==> config.mk <==
export PLATFORM = asap7
export DESIGN_NAME = keypad_matrix_emulator
export DESIGN_NICKNAME = d
export VERILOG_FILES = /design/src/rtl/keypad_pkg.sv /design/src/rtl/kp_bounce_gen.sv /design/src/rtl/keypad_matrix_emulator.sv
export SDC_FILE = /design/constraint.sdc
export NUM_CORES = 1
export LEC_CHECK = 0
export ABC_AREA = 1
export ABC_CLOCK_PERIOD_IN_PS = 600
export CORE_ASPECT_RATIO = 1.4
export CORE_MARGIN = 1
export CORE_UTILIZATION = 45
export CORNER = WC
export CTS_CLUSTER_DIAMETER = 40
export DETAILED_ROUTE_END_ITERATION = 8
export DONT_BUFFER_PORTS = 1
export PLACE_DENSITY = 0.72
export SYNTH_ARGS = -nofsm -noshare
export SYNTH_HDL_FRONTEND = slang
export SYNTH_SLANG_ARGS = --single-unit
==> constraint.sdc <==
# times in ps, capacitances in fF
create_clock -name clk -period 600 [get_ports clk]
set_input_delay 60 -clock clk [delete_from_list [all_inputs] [get_ports clk]]
set_output_delay 60 -clock clk [all_outputs]
set_load 10 [all_outputs]
==> src/rtl/keypad_pkg.sv <==
// Shared keypad types and helpers, used by the emulator and by the keypad scanner.
package keypad_pkg;

  typedef enum logic [2:0] {
    IDLE,
    BOUNCE_IN,
    HOLD,
    BOUNCE_OUT,
    GAP
  } kp_emu_state_t;

  localparam logic [3:0] NO_KEY_COLS = 4'hF;

  // Key codes are {row[1:0], col[1:0]}.
  function automatic logic [1:0] key_row(input logic [3:0] code);
    return code[3:2];
  endfunction

  function automatic logic [1:0] key_col(input logic [3:0] code);
    return code[1:0];
  endfunction

endpackage

==> src/rtl/kp_bounce_gen.sv <==
// Contact bounce generator, shared by the press and release bounce phases.
// level_o is the contact level for the coming cycle, so the parent can register
// it alongside its own state. done_o is high in the last cycle of the phase.
module kp_bounce_gen
  import keypad_pkg::*;
#(
  parameter int unsigned BOUNCE_CYCLES = 20,
  parameter int unsigned BOUNCE_PERIOD = 3
) (
  input  logic clk,
  input  logic rst_n,
  input  logic start_i,
  input  logic init_level_i,
  output logic level_o,
  output logic done_o
);

  // Guard against a zero-length bounce so the counters keep a legal width.
  localparam int unsigned PH_MAX = (BOUNCE_CYCLES > 0) ? BOUNCE_CYCLES : 1;
  localparam int unsigned TG_MAX = (BOUNCE_PERIOD > 0) ? BOUNCE_PERIOD : 1;
  localparam int unsigned PH_W   = $clog2(PH_MAX + 1);
  localparam int unsigned TG_W   = $clog2(TG_MAX + 1);
  localparam logic [PH_W-1:0] PH_LAST = PH_W'(PH_MAX - 1);
  localparam logic [TG_W-1:0] TG_LAST = TG_W'(TG_MAX - 1);

  logic [PH_W-1:0] phase_q, phase_d;
  logic [TG_W-1:0] tog_q, tog_d;
  logic            level_q, level_d;
  logic            active_q, active_d;

  assign done_o  = active_q && (phase_q == PH_LAST);
  assign level_o = level_d;

  // Next-state: restart on start, otherwise advance the phase and toggle the level.
  always_comb begin
    phase_d  = phase_q;
    tog_d    = tog_q;
    level_d  = level_q;
    active_d = active_q;
    if (start_i) begin
      phase_d  = '0;
      tog_d    = '0;
      level_d  = init_level_i;
      active_d = 1'b1;
    end else if (active_q) begin
      if (phase_q == PH_LAST) begin
        active_d = 1'b0;
      end else begin
        phase_d = phase_q + 1'b1;
        if (tog_q == TG_LAST) begin
          tog_d   = '0;
          level_d = ~level_q;
        end else begin
          tog_d = tog_q + 1'b1;
        end
      end
    end
  end

  // Counter and level registers.
  always_ff @(posedge clk or negedge rst_n) begin
    if (!rst_n) begin
      phase_q  <= '0;
      tog_q    <= '0;
      level_q  <= 1'b0;
      active_q <= 1'b0;
    end else begin
      phase_q  <= phase_d;
      tog_q    <= tog_d;
      level_q  <= level_d;
      active_q <= active_d;
    end
  end

endmodule

==> src/rtl/keypad_matrix_emulator.sv <==
// Emulates one key of a 4x4 active-low matrix keypad: plays press-bounce, hold,
// release-bounce and an idle gap for each accepted key code.
//
// state      | meaning
// IDLE       | no key, ready for a command
// BOUNCE_IN  | press bounce, contact starts closed and toggles
// HOLD       | contact solidly closed
// BOUNCE_OUT | release bounce, contact starts open and toggles
// GAP        | contact open; last cycle pulses done and accepts the next command
module keypad_matrix_emulator
  import keypad_pkg::*;
#(
  parameter int unsigned BOUNCE_CYCLES = 20,
  parameter int unsigned BOUNCE_PERIOD = 3,
  parameter int unsigned HOLD_CYCLES   = 400,
  parameter int unsigned GAP_CYCLES    = 200
) (
  input  logic       clk,
  input  logic       rst_n,
  input  logic [3:0] rows_in,
  output logic [3:0] cols_out,
  input  logic       cmd_valid,
  input  logic [3:0] cmd_key,
  output logic       cmd_ready,
  output logic       busy,
  output logic       contact,
  output logic       done_pulse
);

  localparam bit HAS_BOUNCE = (BOUNCE_CYCLES > 0);
  localparam int unsigned MAX_A = (HOLD_CYCLES > GAP_CYCLES) ? HOLD_CYCLES : GAP_CYCLES;
  localparam int unsigned MAX_P = (MAX_A > BOUNCE_CYCLES) ? MAX_A : BOUNCE_CYCLES;
  localparam int unsigned CNT_W = $clog2(MAX_P + 1);
  localparam logic [CNT_W-1:0] HOLD_LAST = CNT_W'(HOLD_CYCLES - 1);
  localparam logic [CNT_W-1:0] GAP_LAST  = CNT_W'(GAP_CYCLES - 1);

  kp_emu_state_t    state_q, state_d;
  logic [3:0]       key_q, key_d;
  logic [CNT_W-1:0] cnt_q, cnt_d;
  logic             contact_q, contact_d;
  logic             accept;
  logic             bnc_start, bnc_init, bnc_level, bnc_done;

  kp_bounce_gen #(
    .BOUNCE_CYCLES (BOUNCE_CYCLES),
    .BOUNCE_PERIOD (BOUNCE_PERIOD)
  ) u_bounce (
    .clk          (clk),
    .rst_n        (rst_n),
    .start_i      (bnc_start),
    .init_level_i (bnc_init),
    .level_o      (bnc_level),
    .done_o       (bnc_done)
  );

  // Next-state logic; the GAP exit cycle already accepts so back-to-back keys lose no cycle.
  always_comb begin
    state_d    = state_q;
    key_d      = key_q;
    cnt_d      = cnt_q;
    cmd_ready  = 1'b0;
    done_pulse = 1'b0;
    accept     = 1'b0;
    case (state_q)
      IDLE: begin
        cmd_ready = 1'b1;
        accept    = cmd_valid;
      end
      BOUNCE_IN: begin
        if (bnc_done) begin
          state_d = HOLD;
          cnt_d   = '0;
        end
      end
      HOLD: begin
        if (cnt_q == HOLD_LAST) begin
          if (HAS_BOUNCE) state_d = BOUNCE_OUT;
          else            state_d = GAP;
          cnt_d = '0;
        end else begin
          cnt_d = cnt_q + 1'b1;
        end
      end
      BOUNCE_OUT: begin
        if (bnc_done) begin
          state_d = GAP;
          cnt_d   = '0;
        end
      end
      GAP: begin
        if (cnt_q == GAP_LAST) begin
          done_pulse = 1'b1;
          cmd_ready  = 1'b1;
          accept     = cmd_valid;
          state_d    = IDLE;
          cnt_d      = '0;
        end else begin
          cnt_d = cnt_q + 1'b1;
        end
      end
      default: begin
        state_d = IDLE;
        cnt_d   = '0;
      end
    endcase
    if (accept) begin
      key_d = cmd_key;
      cnt_d = '0;
      if (HAS_BOUNCE) state_d = BOUNCE_IN;
      else            state_d = HOLD;
    end
  end

  // Contact level for the next cycle follows the state being entered.
  always_comb begin
    bnc_start = ((state_d == BOUNCE_IN)  && (state_q != BOUNCE_IN)) ||
                ((state_d == BOUNCE_OUT) && (state_q != BOUNCE_OUT));
    bnc_init  = (state_d == BOUNCE_IN);
    case (state_d)
      BOUNCE_IN, BOUNCE_OUT: contact_d = bnc_level;
      HOLD:                  contact_d = 1'b1;
      default:               contact_d = 1'b0;
    endcase
  end

  // State, key and counter registers.
  always_ff @(posedge clk or negedge rst_n) begin
    if (!rst_n) begin
      state_q   <= IDLE;
      key_q     <= '0;
      cnt_q     <= '0;
      contact_q <= 1'b0;
    end else begin
      state_q   <= state_d;
      key_q     <= key_d;
      cnt_q     <= cnt_d;
      contact_q <= contact_d;
    end
  end

  // Switch model: the selected column follows its row line while the contact is closed.
  always_comb begin
    cols_out = NO_KEY_COLS;
    if (contact_q && (rows_in[key_row(key_q)] == 1'b0))
      cols_out[key_col(key_q)] = 1'b0;
  end

  assign busy    = (state_q != IDLE);
  assign contact = contact_q;

endmodule

==> asap7_excerpts/config.mk <==
# From asap7/config.mk (excerpt)
# The design's config.mk overrides what is set with ?=.
export DONT_USE_CELLS          = *x1p*_ASAP7* *xp*_ASAP7*
export DONT_USE_CELLS          += SDF* ICG*
export IO_PLACER_H             ?= M4
export IO_PLACER_V             ?= M5
export PLACE_DENSITY ?= 0.60
export MIN_ROUTING_LAYER       ?= M2
export MIN_CLK_ROUTING_LAYER   ?= M4
export MAX_ROUTING_LAYER       ?= M7
==> asap7_excerpts/tech.lef <==
# From asap7/lef/asap7_tech_1x_201209.lef (excerpt)
LAYER M2
  TYPE ROUTING ;
  DIRECTION HORIZONTAL ;
  WIDTH 0.018 ;
  PITCH 0.045 0.036 ;
END M2
LAYER M3
  TYPE ROUTING ;
  DIRECTION VERTICAL ;
  PITCH 0.036 ;
  WIDTH 0.018 ;
END M3
LAYER M4
  TYPE ROUTING ;
  DIRECTION HORIZONTAL ;
  PITCH 0.048 ;
  WIDTH 0.024 ;
END M4
LAYER M5
  TYPE ROUTING ;
  DIRECTION VERTICAL ;
  PITCH 0.048 ;
  WIDTH 0.024 ;
END M5
LAYER M6
  TYPE ROUTING ;
  DIRECTION HORIZONTAL ;
  PITCH 0.064 ;
  WIDTH 0.032 ;
END M6
LAYER M7
  TYPE ROUTING ;
  DIRECTION VERTICAL ;
  PITCH 0.064 ;
  WIDTH 0.032 ;
  TYPE ROUTING ;
  DIRECTION VERTICAL ;
END M7
# From asap7/lef/asap7sc7p5t_28_R_1x_220121a.lef (excerpt)
SITE asap7sc7p5t
  CLASS CORE ;
  SIZE 0.054 BY 0.270 ;
END asap7sc7p5t
==> asap7_excerpts/setRC.tcl <==
# From asap7/setRC.tcl (excerpt)
# kohm/um and fF/um, for estimates until the routed wires are extracted.
set_layer_rc -layer M2 -resistance 4.62311E-02 -capacitance 1.84542E-01
set_layer_rc -layer M3 -resistance 3.63251E-02 -capacitance 1.53955E-01
set_layer_rc -layer M4 -resistance 2.03083E-02 -capacitance 1.89434E-01
set_layer_rc -layer M5 -resistance 1.93005E-02 -capacitance 1.71593E-01
set_layer_rc -layer M6 -resistance 1.18619E-02 -capacitance 1.76146E-01
set_layer_rc -layer M7 -resistance 1.25311E-02 -capacitance 1.47030E-01
set_wire_rc -signal -resistance 3.23151E-02 -capacitance 1.73323E-01
set_wire_rc -clock -resistance 5.13971E-02 -capacitance 1.44549E-01
==> asap7_excerpts/cells.lib <==
/* Excerpt of the cell library that the flow read, with its values unchanged. It holds, for a
   selection of cell families, the type with the most instances after synthesis (run 1). Some cells
   of the worst setup path after layout (run 1) are included. Delay tables are given for some arcs
   of that path, cut to the rows and columns near its slews and loads. Where several tables fit an
   arc's edges, the slowest sets its delay; tables that set no delay on this path are left out. All
   files have the units and conditions of the first. Other cells, attributes and tables are omitted.
   */
/* asap7/lib/NLDM/asap7sc7p5t_AO_RVT_SS_nldm_211120.lib.gz */
library (asap7sc7p5t_AO_RVT_SS_nldm_211120) {
  delay_model : table_lookup;
  capacitive_load_unit (1,ff);
  leakage_power_unit : "1pW";
  time_unit : "1ps";
  voltage_unit : "1V";
  nom_temperature : 100;
  nom_voltage : 0.63;
  operating_conditions (PVT_0P63V_100C) {
    process : 1;
    temperature : 100;
    voltage : 0.63;
  }
  lu_table_template (delay_template_7x7_x1) {
    variable_1 : input_net_transition;
    variable_2 : total_output_net_capacitance;
  }
  cell (AO21x1_ASAP7_75t_R) {
    area : 0.08748;
    leakage_power () {
      value : 1595.57;
    }
    pin (Y) {
      direction : output;
      function : "(A1 * A2) + (B)";
    }
    pin (A1) {
      direction : input;
      capacitance : 0.514506;
    }
    pin (A2) {
      direction : input;
      capacitance : 0.528252;
    }
    pin (B) {
      direction : input;
      capacitance : 0.529141;
    }
  }
  cell (AOI21x1_ASAP7_75t_R) {
    area : 0.11664;
    pin (Y) {
      direction : output;
      function : "(!A1 * !B) + (!A2 * !B)";
      timing () {
        related_pin : "B";
        timing_sense : negative_unate;
        timing_type : combinational;
        when : "(A1 * !A2)";
        cell_rise (delay_template_7x7_x1) {
          index_1 ("20, 40");
          index_2 ("5.76, 11.52, 23.04");
          values ( \
            "51.896, 88.2735, 161.183", \
            "58.305, 94.8436, 167.674" \
          );
        }
      }
    }
    pin (A1) {
      direction : input;
      capacitance : 1.02945;
    }
    pin (A2) {
      direction : input;
      capacitance : 0.885352;
    }
    pin (B) {
      direction : input;
      capacitance : 1.06635;
    }
  }
}
/* asap7/lib/NLDM/asap7sc7p5t_INVBUF_RVT_SS_nldm_220122.lib.gz */
library (asap7sc7p5t_INVBUF_RVT_SS_nldm_211120) {
  cell (INVx1_ASAP7_75t_R) {
    area : 0.04374;
    leakage_power () {
      value : 707.158;
    }
    pin (Y) {
      direction : output;
      function : "!A";
    }
    pin (A) {
      direction : input;
      capacitance : 0.578766;
    }
  }
}
/* asap7/lib/NLDM/asap7sc7p5t_SEQ_RVT_SS_nldm_220123.lib */
library (asap7sc7p5t_SEQ_RVT_SS_nldm_220123) {
  lu_table_template (delay_template_7x7) {
    variable_1 : input_net_transition;
    variable_2 : total_output_net_capacitance;
  }
  cell (DFFASRHQNx1_ASAP7_75t_R) {
    area : 0.37908;
    leakage_power () {
      value : 4004.39;
    }
    pin (QN) {
      direction : output;
      function : "IQN";
      timing () {
        related_pin : "CLK";
        timing_sense : non_unate;
        timing_type : rising_edge;
        cell_fall (delay_template_7x7) {
          index_1 ("40, 80");
          index_2 ("2.88, 5.76");
          values ( \
            "116.347, 136.878", \
            "127.4, 147.952" \
          );
        }
      }
    }
    pin (CLK) {
      direction : input;
      capacitance : 0.433982;
    }
    pin (D) {
      direction : input;
      capacitance : 0.527811;
    }
    pin (RESETN) {
      direction : input;
      capacitance : 0.704025;
    }
    pin (SETN) {
      direction : input;
      capacitance : 1.02641;
    }
    ff (IQN,IQNN) {
      clear : "!SETN";
      clocked_on : "CLK";
      next_state : "!D";
      preset : "!RESETN";
    }
  }
}
/* asap7/lib/NLDM/asap7sc7p5t_SIMPLE_RVT_SS_nldm_211120.lib.gz */
library (asap7sc7p5t_SIMPLE_RVT_SS_nldm_211120) {
  lu_table_template (delay_template_7x7_x1) {
    variable_1 : input_net_transition;
    variable_2 : total_output_net_capacitance;
  }
  cell (AND2x4_ASAP7_75t_R) {
    area : 0.1458;
    pin (Y) {
      direction : output;
      function : "(A * B)";
      timing () {
        related_pin : "A";
        timing_sense : positive_unate;
        timing_type : combinational;
        cell_fall (delay_template_7x7_x1) {
          index_1 ("40, 80");
          index_2 ("2.88, 5.76, 11.52");
          values ( \
            "41.166, 45.7894, 53.7064", \
            "52.9337, 57.8123, 65.9665" \
          );
        }
      }
    }
    pin (A) {
      direction : input;
      capacitance : 0.952813;
    }
    pin (B) {
      direction : input;
      capacitance : 0.914873;
    }
  }
  cell (AND3x2_ASAP7_75t_R) {
    area : 0.10206;
    pin (Y) {
      direction : output;
      function : "(A * B * C)";
      timing () {
        related_pin : "A";
        timing_sense : positive_unate;
        timing_type : combinational;
        cell_rise (delay_template_7x7_x1) {
          index_1 ("20, 40, 80");
          index_2 ("1.44, 2.88");
          values ( \
            "43.343, 49.9639", \
            "49.6849, 56.2925", \
            "60.5579, 67.3084" \
          );
        }
      }
    }
    pin (A) {
      direction : input;
      capacitance : 0.548068;
    }
    pin (B) {
      direction : input;
      capacitance : 0.509482;
    }
    pin (C) {
      direction : input;
      capacitance : 0.542222;
    }
  }
  cell (NAND2x1_ASAP7_75t_R) {
    area : 0.08748;
    leakage_power () {
      value : 1019.9;
    }
    pin (Y) {
      direction : output;
      function : "(!A) + (!B)";
      timing () {
        related_pin : "B";
        timing_sense : negative_unate;
        timing_type : combinational;
        cell_rise (delay_template_7x7_x1) {
          index_1 ("40, 80");
          index_2 ("0.72, 1.44, 2.88");
          values ( \
            "23.1055, 29.3877, 39.2225", \
            "30.7731, 39.3122, 52.6255" \
          );
        }
      }
    }
    pin (A) {
      direction : input;
      capacitance : 0.924899;
    }
    pin (B) {
      direction : input;
      capacitance : 0.924444;
    }
  }
  cell (NAND2x2_ASAP7_75t_R) {
    area : 0.1458;
    pin (Y) {
      direction : output;
      function : "(!A) + (!B)";
      timing () {
        related_pin : "B";
        timing_sense : negative_unate;
        timing_type : combinational;
        cell_rise (delay_template_7x7_x1) {
          index_1 ("20, 40, 80");
          index_2 ("5.76, 11.52, 23.04");
          values ( \
            "32.0957, 50.7864, 87.796", \
            "39.4848, 58.0699, 95.0399", \
            "52.8463, 73.075, 109.878" \
          );
        }
      }
    }
    pin (A) {
      direction : input;
      capacitance : 1.79122;
    }
    pin (B) {
      direction : input;
      capacitance : 1.91095;
    }
  }
  cell (NOR2x1_ASAP7_75t_R) {
    area : 0.08748;
    leakage_power () {
      value : 1352.53;
    }
    pin (Y) {
      direction : output;
      function : "(!A * !B)";
      timing () {
        related_pin : "B";
        timing_sense : negative_unate;
        timing_type : combinational;
        cell_fall (delay_template_7x7_x1) {
          index_1 ("80, 160, 320");
          index_2 ("0.72, 1.44");
          values ( \
            "27.8939, 35.2207", \
            "38.4387, 48.4326", \
            "53.7454, 67.3051" \
          );
        }
      }
    }
    pin (A) {
      direction : input;
      capacitance : 0.940205;
    }
    pin (B) {
      direction : input;
      capacitance : 0.955654;
    }
  }
}
# Word level (Yosys, flattened, before mapping)
# Cells that the tools add are included.
[op_classes]
n_addsub = 3
order_cmp = 3
n_eq_ne = 16
muxes = 36
bitwise_logic = 3
n_reduce_logical = 13
[ops]
columns = ["cell", "count"]
rows = [
  ["2-to-1 mux 9 bit", 4],
  ["one-hot mux 9 bit (4 select lines)", 1],
  ["2-to-1 mux 3 bit", 5],
  ["2-to-1 mux 5 bit", 3],
  ["one-hot mux 3 bit (5 select lines)", 1],
  ["== test 3 x 2 -> 1 bit (second input constant)", 4],
  ["2-to-1 mux 1 bit", 12],
  ["adder 9 x 1 -> 9 bit (second input constant)", 1],
  ["== test 9 x 8 -> 1 bit (second input constant)", 1],
  ["== test 9 bit (second input constant)", 1],
  ["2-to-1 mux 2 bit", 4],
  ["== test 3 x 1 -> 1 bit (second input constant)", 2],
  ["less-than comparator 2 x 3 -> 1 bit (second input constant)", 2],
  ["!= test 3 x 1 -> 1 bit (second input constant)", 2],
  ["one-hot mux 1 bit (2 select lines)", 3],
  ["adder 5 x 1 -> 5 bit (second input constant)", 1],
  ["== test 5 bit (second input constant)", 1],
  ["logical AND 1 bit", 5],
  ["2-to-1 mux 4 bit", 1],
  ["!= test 2 bit (second input constant)", 2],
  ["NOT 4 bit", 1],
  ["AND reduction 2 bit", 2],
  ["OR reduction 2 bit", 2],
  ["== test 3 bit (second input constant)", 1],
  ["11 further kinds", 12],
]
[totals]
regBits = 26
inputBits = 11
word_cells = 82

# Depth between registers and ports, before layout
# Gate-level depths: netlist (run 1).
[depth]
word_depth = 10
depth_mapped = 10
ltp_nobuf = 9

# Hierarchy
# Synthesis (run 1) repeated with hierarchy kept, for this count alone.
[hier_totals]
cells_unflattened = 184
hier_area_um2 = 25.048
[by_module_without_submodules]
columns = ["mod", "n_inst", "cells_each", "area_per_inst_um2"]
rows = [
  ["keypad_matrix_emulator", 1, 126, 16.854],
  ["kp_bounce_gen", 1, 58, 8.194],
]

# Worst setup path before layout (run 1)
# OpenSTA, ideal clock, no wires.
[synth_path]
path_kind = "reg2reg"
from = "register state_q[1]"
to = "register cnt_q[3]"
setup_ps = 35.2
arrival_ps = 426.1
t_required_ps = 564.8
setup_slack_ps = 138.7
path_stages_with_launch = 8
n_path_buf = 0
synth_period_minus_slack_ps = 461.3
path_cell_list = "DFFASRHQNx1 -> AND2x4 -> NAND2x2 -> NOR2x1 -> AOI21x1 -> NAND2x1 -> NAND2x1 -> AND3x2"
[synth_via]
elab_chain_len = 4
[synth_rtl]
columns = ["element", "line_no", "text"]
rows = [
  ["from (decl)", "keypad_matrix_emulator.sv:37", "kp_emu_state_t state_q, state_d;"],
  ["from (signal assigned)", "keypad_matrix_emulator.sv:134", "state_q <= state_d;"],
  ["== test 3 bit, or another cell as far along", "keypad_matrix_emulator.sv:64", "case (state_q)"],
  ["one-hot mux 1 bit (2 select lines) or OR reduction 2 bit (tied branches)", "n/a", ""],
  ["!= test 3 x 1 -> 1 bit (no line), or another cell as far along", "n/a", ""],
  ["AND reduction 2 bit (no line) or 2-to-1 mux 9 bit (tied branches)", "n/a", ""],
  ["to (signal assigned)", "keypad_matrix_emulator.sv:136", "cnt_q <= cnt_d;"],
  ["to (decl)", "keypad_matrix_emulator.sv:39", "logic [CNT_W-1:0] cnt_q, cnt_d;"],
]
# Parallel ways exist; a longest one is shown, timed or not.
# A chain may end at the register's enable or synchronous reset.

# Final worst setup path (run 1)
[layout_path]
from = "register state_q[1]"
to = "register cnt_q[6]"
# Same word-level chain as after synthesis.

# Cells and area after synthesis (run 1), for the excerpt's cell types
[synth_cell_usage]
columns = ["cell", "count", "total_area_um2"]
rows = [
  ["DFFASRHQNx1", 26, 9.856],
  ["INVx1", 25, 1.094],
  ["NAND2x1", 22, 1.925],
  ["NOR2x1", 17, 1.487],
  ["AO21x1", 11, 0.962],
  ["AOI21x1", 9, 1.050],
  ["NAND2x2", 6, 0.875],
  ["AND3x2", 5, 0.510],
  ["AND2x4", 1, 0.146],
  ["types not in the excerpt (19)", 61, 6.926],
  ["all cells", 183, 24.830],
]

# Worst setup path after layout (run 1), arc by arc
# With extracted wires. A load is pins plus wire; the timer also models wire resistance, so a delay can differ from the table's value at that load.
[layout_path_start]
path_kind = "reg2reg"
launch_clk_at_ps = 74.7
[layout_arcs]
columns = ["cell", "arc", "edges", "wire_delay_in_ps", "in_slew_ps", "fanout", "load_fF", "cell_delay_ps"]
rows = [
  ["DFFASRHQNx1", "CLK->QN", "rise->fall", 0.0, 70.1, 4, 4.23, 134.2],
  ["AND2x4", "A->Y", "fall->fall", 0.3, 75.7, 4, 4.20, 53.8],
  ["NAND2x2", "B->Y", "fall->rise", 0.2, 20.6, 2, 11.63, 50.3],
  ["NOR2x1", "B->Y", "rise->fall", 0.3, 106.1, 1, 1.12, 35.9],
  ["AOI21x1", "B->Y", "fall->rise", 0.1, 35.7, 9, 10.37, 85.5],
  ["NAND2x1", "B->Y", "rise->fall", 1.2, 162.2, 2, 1.61, 39.9],
  ["NAND2x1", "B->Y", "fall->rise", 0.1, 49.9, 1, 0.62, 24.1],
  ["AND3x2", "A->Y", "rise->rise", 0.0, 35.3, 1, 0.57, 44.2],
]
[layout_path_end]
arrival_ps = 544.8
t_required_ps = 651.0
setup_slack_ps = 106.2

==> flow_summary.json, run 1 <==
{
  "status": "complete, but fails checks",
  "violations": "hold timing",
  "final_cells": 280,
  "drt-vias-per-instance": 5.386,
  "fmax_mhz": 2025,
  "start_util_pct": 46.28,
  "syn_to_final_growth_pct": 13.97,
  "final_max_slew_viol_count": 0,
  "crit_type": "flip-flop to flip-flop",
  "ys_top_cells_by_count": "DFFASRHQNx1 (26), INVx1 (25), NAND2x1 (22), NOR2x1 (17), AO21x1 (11)",
  "rows": 32,
  "cts_made_buffers": 3,
  "fp.dieH_um": 10.79,
  "synth_ff_type": "DFFASRHQNx1",
  "cp-start-kind": "flip-flop",
  "antenna_left": 0,
  "htree_levels": 1,
  "synth.largest_area_cell": "DFFASRHQNx1",
  "fin_crit_ps": 493.8,
  "synth.most_common_cell": "DFFASRHQNx1",
  "maxCapViolCount": 0,
  "power_uw": 196.2,
  "via_count": 1508,
  "overflow": 0,
  "m3WireLength_um": 198,
  "worst_slew_pin_slew_ps": 170.1,
  "fin_util_pct": 52.74,
  "cts_setup_buffers": 0,
  "portBuffers": 0,
  "grt_max_degree": 27,
  "drcViolationCount": 0,
  "dpl.cell_count": 270,
  "seq_area_frac_synth_pct": 39.69,
  "grt_pass1_wl_um": 623,
  "worstPathRequired_ps": 651,
  "core_area_um2": 53.65,
  "fillers": 289,
  "track_usage_pct": 5.421,
  "synthArstFlopShare_pct": 100.0,
  "highest_layer": "M5",
  "clk_latency_ps": 75,
  "drt_iter0_markers": 9,
  "endpoint_kind": "flip-flop",
  "wl_per_cell_um": 1.282,
  "nets": 228,
  "grt_pass1_vias": 1471,
  "worst_slack_ps": 106.2,
  "cts_buffer_depth": 2,
  "cp.arrival_ps": 545,
  "cp_max_fo": 9,
  "relSlewSlack_pct": 46.84,
  "ir_worst_vdd_mv": 1.326,
  "hold_ws_ps": -0.4439,
  "yosys-top-cells-area": "DFFASRHQNx1 (40%), NAND2x1 (7.8%), NOR2x1 (6.0%)",
  "yosysWarnings": 1,
  "ys_types": 28,
  "reg2reg_depth": 7,
  "hold_viol": 1,
  "dpl_worst_slack_ps": 114.3,
  "finalClockSkew_ps": 7.700,
  "clkSlewWorstSetupHoldPaths_ps": 70,
  "drive_gt1_share_pct": 22.22,
  "syn-cell-area_um2": 24.83,
  "gp_congestion": 0.5059,
  "rsz0062_at_grt": "no",
  "die-area_um2": 89.29,
  "dr.pass1.iters": 3,
  "wl_m2_um": 126,
  "diodes": 0,
  "final.setup.tns_ps": 0,
  "cts_resized": 0,
  "ys_seq_elements": 26,
  "cts_root_buffer": "BUFx2",
  "cts_num_sinks": 26,
  "num_io_pins": 19,
  "drt-total-wl_um": 359,
  "fp.dieW_um": 8.277,
  "synth_top_area_share_pct": 39.69,
  "power.leakage_uw": 0.2516,
  "post-dp-hpwl_um": 290.8,
  "setup_viol_count_final": 0,
  "syn_area_per_cell_um2": 0.1357,
  "cts_tree": "done",
  "syn_inst": 183,
  "p_per_area_mw_per_mm2": 6933,
  "hold_path_class": "primary input to async pin",
  "wl_m4_um": 19,
  "finalCritPeriodShare_pct": 82.30
}
## critical path: stages, from the launching register on
cell and delay (ps):
DFFASRHQNx1 134, AND2x4 54, NAND2x2 50, NOR2x1 36, AOI21x1 85, NAND2x1 40, NAND2x1 24, AND3x2 44
## flip-flops by register name (all words and copies together) (netlist names)
signal             flops
contact                1
u_bounce.tog_q         2
cnt_q                  9
u_bounce.phase_q       5
u_bounce.active_q      1
state_q                3
key_q                  4
u_bounce.level_q       1
## power by group
part           internal (uW)  switching, uW
Clock                   4.70           12.3
Combinational           41.9           65.4
Sequential              55.5           16.1
Total                    102           93.8
## area by class of cell
class,count,area [um2],share of cell area [%]
multi-input combinational,122,13.14,46.42
sequential,26,9.856,34.83
tap,64,1.866,6.595
inverter,31,1.502,5.307
tie,26,1.137,4.019
timing repair buffer,7,0.5103,1.803
clock buffer,3,0.2187,0.7728
clock inverter,1,0.07290,0.2576
## metal layers
metal,GRT usage [%],vias to the layer above
M1,-,618
M2,10.52,824
M3,12.57,50
M4,1.125,16
M5,1.881,0
M6,0,0
M7,0,-
## stage by stage
stage	cell area (um2)	hold slack [ps]
2_1_floorplan	25.92	31.75
3_3_place_gp	27.57	32.53
3_5_place_dp	27.57	32.44
4_1_cts	28.30	2.174
5_1_grt	28.30	1.444
6_report	28.30	-0.4439
## placed cells by master, fill, tap and decap left out, types with 2 or more instances in the layout
cell type	instances
INVx2	4
AND3x2	5
NOR2x1	17
AOI21x1	9
NAND2x1	22
DFFASRHQNx1	26
OA21x2	2
AND2x2	7
OR3x1	7
XOR2x2	3
AO21x1	11
NOR3x1	3
AND3x1	6
NAND3x1	6
BUFx2	10
INVx4	2
TIEHIx1	26
NOR2x2	5
OAI21x1	7
NAND2x2	6
INVx1	25
## cell families after synthesis
kind of cell	synth area share, %
AND/OR/NAND/NOR	38.23
AO/OA/AOI/OAI	12.74
flip-flops	39.69
buffers and inverters	7.223
XOR/XNOR	1.938
other	0.1762
## path summary, 6_finish.rpt
kind                            slack (ps)                end        from
worst max-delay path                   106           cnt_q[6]  state_q[1]
worst min-delay path                  -0.4           cnt_q[4]       rst_n
worst max register to register         106           cnt_q[6]  state_q[1]
worst min register to register         109           cnt_q[8]    cnt_q[8]
max in group asynchronous              557   u_bounce.level_q       rst_n
min in group clk                        16  u_bounce.active_q   cmd_valid
## what timing repair did
item	4_1_cts	5_1_grt
endpoints found under the setup margin	0	0
endpoints found under the hold margin	33	0
hold buffers	6	0
No activity file was read; power rests on OpenSTA's default activity.
==> run 2: changes to the inputs <==
--- a/config.mk
+++ b/config.mk
@@ -6,7 +6,7 @@
 export NUM_CORES = 1
 export LEC_CHECK = 0
 export ABC_AREA = 1
-export ABC_CLOCK_PERIOD_IN_PS = 600
+export ABC_CLOCK_PERIOD_IN_PS = 430
 export CORE_ASPECT_RATIO = 1.4
 export CORE_MARGIN = 1
 export CORE_UTILIZATION = 45
@@ -14,7 +14,7 @@
 export CTS_CLUSTER_DIAMETER = 40
 export DETAILED_ROUTE_END_ITERATION = 8
 export DONT_BUFFER_PORTS = 1
-export PLACE_DENSITY = 0.72
+export PLACE_DENSITY = 0.74
 export SYNTH_ARGS = -nofsm -noshare
 export SYNTH_HDL_FRONTEND = slang
 export SYNTH_SLANG_ARGS = --single-unit
==> constraint.sdc (replaced) <==
# times in ps, capacitances in fF
create_clock -name clk -period 430 [get_ports clk]
set_input_delay 43 -clock clk [delete_from_list [all_inputs] [get_ports clk]]
set_output_delay 43 -clock clk [all_outputs]
set_load 10 [all_outputs]
==> flow_summary.json, run 2 (synthesis gave the netlist of run 1 again) <==
{
  "setup_viol_count_final": 4,
  "finalCritPeriodShare_pct": 104.7,
  "htree_levels": 1,
  "drt-vias-per-instance": 5.386,
  "nets": 254,
  "grt_pass1_vias": 1569,
  "track_usage_pct": 5.795,
  "hold_path_class": "primary input to async pin",
  "cts_num_sinks": 26,
  "r2r_start": "cnt_q[5]",
  "reg.largest.list": "cnt_q: 9 flops, u_bounce.phase_q: 5 flops, key_q: 4 flops",
  "wl_per_cell_um": 1.268,
  "clkSlewWorstSetupHoldPaths_ps": 69,
  "crit_type": "flip-flop to output port",
  "portBuffers": 0,
  "ir_worst_vdd_mv": 2.021,
  "layout_commonest_cell": "BUFx2",
  "grt_max_degree": 27,
  "critPathSlowestCell": "DFFASRHQNx1",
  "r2r_setup_slack_ps": 14,
  "drt-total-wl_um": 388,
  "antenna_left": 0,
  "fillers": 305,
  "cp-start-kind": "flip-flop",
  "violations": "setup timing",
  "fin_util_pct": 57.45,
  "maxCapViolCount": 0,
  "path_cells": "INVx1, AND2x2, OR3x1, AO21x1, OR3x2",
  "rr_endpoint": "u_bounce.phase_q[1]",
  "status": "complete, but fails checks",
  "reg2reg_depth": 8,
  "rows": 32,
  "largest_reg_flops": 9,
  "die-area_um2": 89.29,
  "drive_gt1_share_pct": 33.47,
  "start_util_pct": 46.28,
  "endpoint_kind": "output port",
  "overflow": 0,
  "regMostFlops": "cnt_q",
  "post-dp-hpwl_um": 298.5,
  "cts_made_buffers": 3,
  "drcViolationCount": 0,
  "ff_latch_area_um2": 9.856,
  "rsz0062_at_grt": "yes",
  "core_area_um2": 53.65,
  "cts_root_buffer": "BUFx2",
  "relSlewSlack_pct": 43.52,
  "dpl_worst_slack_ps": 13.17,
  "worst_slew_pin_slew_ps": 180.7,
  "gp_congestion": 0.5126,
  "final.setup.tns_ps": -80.09,
  "hold_ws_ps": 2.637,
  "num_io_pins": 19,
  "diodes": 0,
  "fp.dieW_um": 8.277,
  "worstPathRequired_ps": 387,
  "dr.pass1.iters": 3,
  "cp_max_fo": 4,
  "fmax_mhz": 2221,
  "slowest_delay_ps": 106,
  "p_per_area_mw_per_mm2": 9643,
  "crit_path_start": "key_q[2]",
  "layout_common_cells": "BUFx2 (28), DFFASRHQNx1 (26), TIEHIx1 (26)",
  "clk_latency_ps": 76,
  "cts_tree": "done",
  "grt_pass1_wl_um": 661,
  "worst_slack_ps": -20.21,
  "crit_end": "cols_out[1]",
  "cp.arrival_ps": 407,
  "fin_crit_ps": 450.2,
  "multi_input_area_um2": 13.38,
  "drt_iter0_markers": 25,
  "finalClockSkew_ps": 10.04,
  "final_max_slew_viol_count": 0,
  "hold_viol": 0,
  "via_count": 1648,
  "syn_to_final_growth_pct": 24.13,
  "cts_buffer_depth": 2,
  "power.leakage_uw": 0.3076,
  "fp.dieH_um": 10.79
}
run 2: worst min-delay path by stage:
stage / start / to / depth (start not counted)
floorplan: rst_n / cnt_q[0] / 0
global placement: rst_n / u_bounce.tog_q[1] / 0
detailed placement: rst_n / u_bounce.tog_q[1] / 0
CTS: cmd_key[3] / key_q[3] / 3
global route: cmd_key[1] / key_q[1] / 3
finish: rst_n / u_bounce.tog_q[1] / 2
run 2: worst max-delay path, delay by kind of cell, from the launching register on:
family | cells | cell delay (ps)
compound gates | 1 | 43
buf+inv | 1 | 23
flops | 1 | 106
simple gates | 3 | 160
run 2: routing by layer:
layer  wire length, um  vias to the layer above  global-route usage (%)  share of wire [%]
M1                   -                      669                       -                  -
M2                 137                      920                   11.00                 35
M3                 215                       50                   13.44                 55
M4                  25                        9                   1.594                6.4
M5                   9                        0                   1.881                2.3
M6                   0                        0                       0                  0
M7                   0                        -                       0                  0
run 2: report_power, final:
group | internal [uW] | switching (uW) | leakage (uW) | total [uW]
clock | 11.8 | 16.4 | 0.00613 | 28.2
sequential | 77.4 | 16.8 | 0.0573 | 94.3
combinational | 71.5 | 103 | 0.244 | 175
run 2: repair_timing:
action	4_1_cts	5_1_grt
resized for setup	7	5
endpoints found under the setup margin	6	16
hold buffers	7	0
setup buffers	7	7
endpoints found under the hold margin	34	0
pin swaps	4	5
run 2: layout make-up:
| type | count | area share (%) |
|---|---|---|
| Timing Repair Buffer | 33 | 8.657 |
| Tap cell | 64 | 6.055 |
| Inverter | 31 | 4.920 |
| Multi-Input combinational cell | 122 | 43.42 |
| Sequential cell | 26 | 31.98 |
| Clock buffer | 4 | 1.277 |
| Tie cell | 26 | 3.690 |
run 2: through the flow:
stage | std cells | power [uW] | area [um2]
after detailed placement | 281 | 256.8 | 28.47
after floorplan | 208 | 239.8 | 25.94
after global placement | 281 | 255.9 | 28.47
after global routing | 306 | 309.2 | 30.82
after CTS | 299 | 291.5 | 30.02
final | 306 | 297.2 | 30.82
==> run 3: changes to the inputs <==
--- a/config.mk
+++ b/config.mk
@@ -7,14 +7,15 @@
 export LEC_CHECK = 0
 export ABC_AREA = 1
 export ABC_CLOCK_PERIOD_IN_PS = 430
+export CAP_MARGIN = 15
 export CORE_ASPECT_RATIO = 1.4
 export CORE_MARGIN = 1
-export CORE_UTILIZATION = 45
+export CORE_UTILIZATION = 56
 export CORNER = WC
 export CTS_CLUSTER_DIAMETER = 40
 export DETAILED_ROUTE_END_ITERATION = 8
 export DONT_BUFFER_PORTS = 1
-export PLACE_DENSITY = 0.74
+export PLACE_DENSITY_LB_ADDON = 0.12
 export SYNTH_ARGS = -nofsm -noshare
 export SYNTH_HDL_FRONTEND = slang
 export SYNTH_SLANG_ARGS = --single-unit
==> flow_summary.json, run 3 (synthesis gave the netlist of run 1 again) <==
{
  "status": "complete, but fails checks",
  "violations": "setup timing",
  "post-dp-hpwl_um": 341,
  "nets": 255,
  "fmax_mhz": 2211,
  "cts_buffer_depth": 2,
  "grt_pass1_vias": 1712,
  "final_area_um2": 30.62,
  "wl_per_cell_um": 1.500,
  "antenna_left": 0,
  "layout_common_cells": "BUFx2 (28), DFFASRHQNx1 (26), TIEHIx1 (26)",
  "maxCapViolCount": 0,
  "cts_root_buffer": "BUFx2",
  "cts_made_buffers": 3,
  "final_max_slew_viol_count": 0,
  "layout_commonest_cell": "BUFx2",
  "fp.dieW_um": 7.627,
  "cts_tree": "done",
  "cts_num_sinks": 26,
  "slowest_delay_ps": 108,
  "worst_slack_ps": -22.31,
  "dr.pass1.iters": 2,
  "dpl_worst_slack_ps": 15.49,
  "via_count": 1709,
  "power.leakage_uw": 0.3061,
  "clkSlewWorstSetupHoldPaths_ps": 63,
  "relSlewSlack_pct": 43.54,
  "worst_slew_pin_slew_ps": 180.7,
  "core_area_um2": 42.05,
  "final.setup.tns_ps": -88.92,
  "drt-total-wl_um": 447,
  "drcViolationCount": 0,
  "drt_iter0_markers": 31,
  "htree_levels": 1,
  "syn_to_final_growth_pct": 23.31,
  "cp-start-kind": "flip-flop",
  "placed_area_um2": 28.17,
  "path_cells": "INVx1, AND2x2, OR3x1, AO21x2, OR3x2",
  "cp_top_family": "simple AND/OR/NAND/NOR gates",
  "gp_congestion": 0.5204,
  "path_buf_inv": 1,
  "cp.arrival_ps": 409,
  "hold_viol": 0,
  "internal-power_uw": 157.3,
  "drt-vias-per-instance": 5.735,
  "die-area_um2": 75.34,
  "combPwrFrac_pct": 60.0,
  "track_usage_pct": 7.656,
  "regMostFlops": "cnt_q",
  "cp_max_fo": 4,
  "wl_m2_um": 132,
  "p_per_area_mw_per_mm2": 9637,
  "drive_gt1_share_pct": 34.30,
  "grt_pass1_wl_um": 748,
  "diodes": 0,
  "num_io_pins": 19,
  "fin_crit_ps": 452.3,
  "setup_viol_count_final": 4,
  "r2r_setup_slack_ps": 13,
  "overflow": 0,
  "power.share.sequential_pct": 32.7,
  "reg.largest.list": "cnt_q: 9 flops, u_bounce.phase_q: 5 flops, key_q: 4 flops",
  "ir_worst_vdd_mv": 5.032,
  "p_clk_share_pct": 7.2,
  "endpoint_kind": "output port",
  "hold_path_class": "primary input to flip-flop",
  "largest_reg_flops": 9,
  "portBuffers": 0,
  "fin_util_pct": 72.82,
  "switchingPower_uw": 137.4,
  "fp.dieH_um": 9.878,
  "wl_m4_um": 20,
  "critPathSlowestCell": "DFFASRHQNx1",
  "sw_frac_of_total_pct": 46.58,
  "rows": 28,
  "grt_max_degree": 27,
  "m3WireLength_um": 277,
  "crit_type": "flip-flop to output port",
  "finalCritPeriodShare_pct": 105.2,
  "finalClockSkew_ps": 7.079,
  "clk_latency_ps": 73,
  "rsz0062_at_grt": "yes",
  "start_util_pct": 59.05,
  "worstPathRequired_ps": 387
}
run 3: per-stage QoR:
step                instances  power [uW]  hold slack [ps]
finish                    298       295.1            8.357
global route              298       306.5            1.934
CTS                       288       289.9            2.128
detailed placement        272       259.7            15.48
global placement          272       255.8            15.36
floorplan                 208       239.8            14.75
run 3: what timing repair did:
item / in CTS / in global routing
hold endpoints to repair: 33 / 1
setup endpoints to repair: 6 / 18
pin swaps: 5 / 10
setup buffers: 6 / 9
gates resized for setup: 8 / 6
hold buffers: 7 / 1
run 3: per-layer routing:
layer | GRT usage, % | vias to the layer above | part of all wire (%)
M1 | - | 672 | -
M2 | 13.76 | 955 | 30
M6 | 0 | 0 | 0
M5 | 2.438 | 0 | 3.8
M7 | 0 | - | 0
M4 | 1.256 | 16 | 4.5
M3 | 18.95 | 66 | 62
run 3: final cells by class:
type                       instances  area (um2)
timing repair buffer              34       2.756
inverter                          31       1.516
clock buffer                       3      0.2187
tap                               56       1.633
multi-input combinational        122       13.50
tie                               26       1.137
fill                             244       11.43
sequential                        26       9.856
run 3: worst paths after layout:
check	startpoint	to	cells past startpoint
max	key_q[2]	cols_out[3]	5
min	cmd_valid	u_bounce.level_q	2
max reg2reg	cnt_q[5]	contact	9
min reg2reg	u_bounce.phase_q[1]	u_bounce.phase_q[1]	2
max in group asynchronous	rst_n	cnt_q[7]	2
min in group asynchronous	rst_n	key_q[2]	2
run 3: power groups by stage:
stage               combinational, uW  clock (uW)  sequential [uW]
floorplan                         141           0             99.2
global placement                  156           0             99.7
detailed placement                159           0              100
CTS                               171        21.7             97.2
global route                      185        23.1             98.6
finish                            177        21.3             96.6
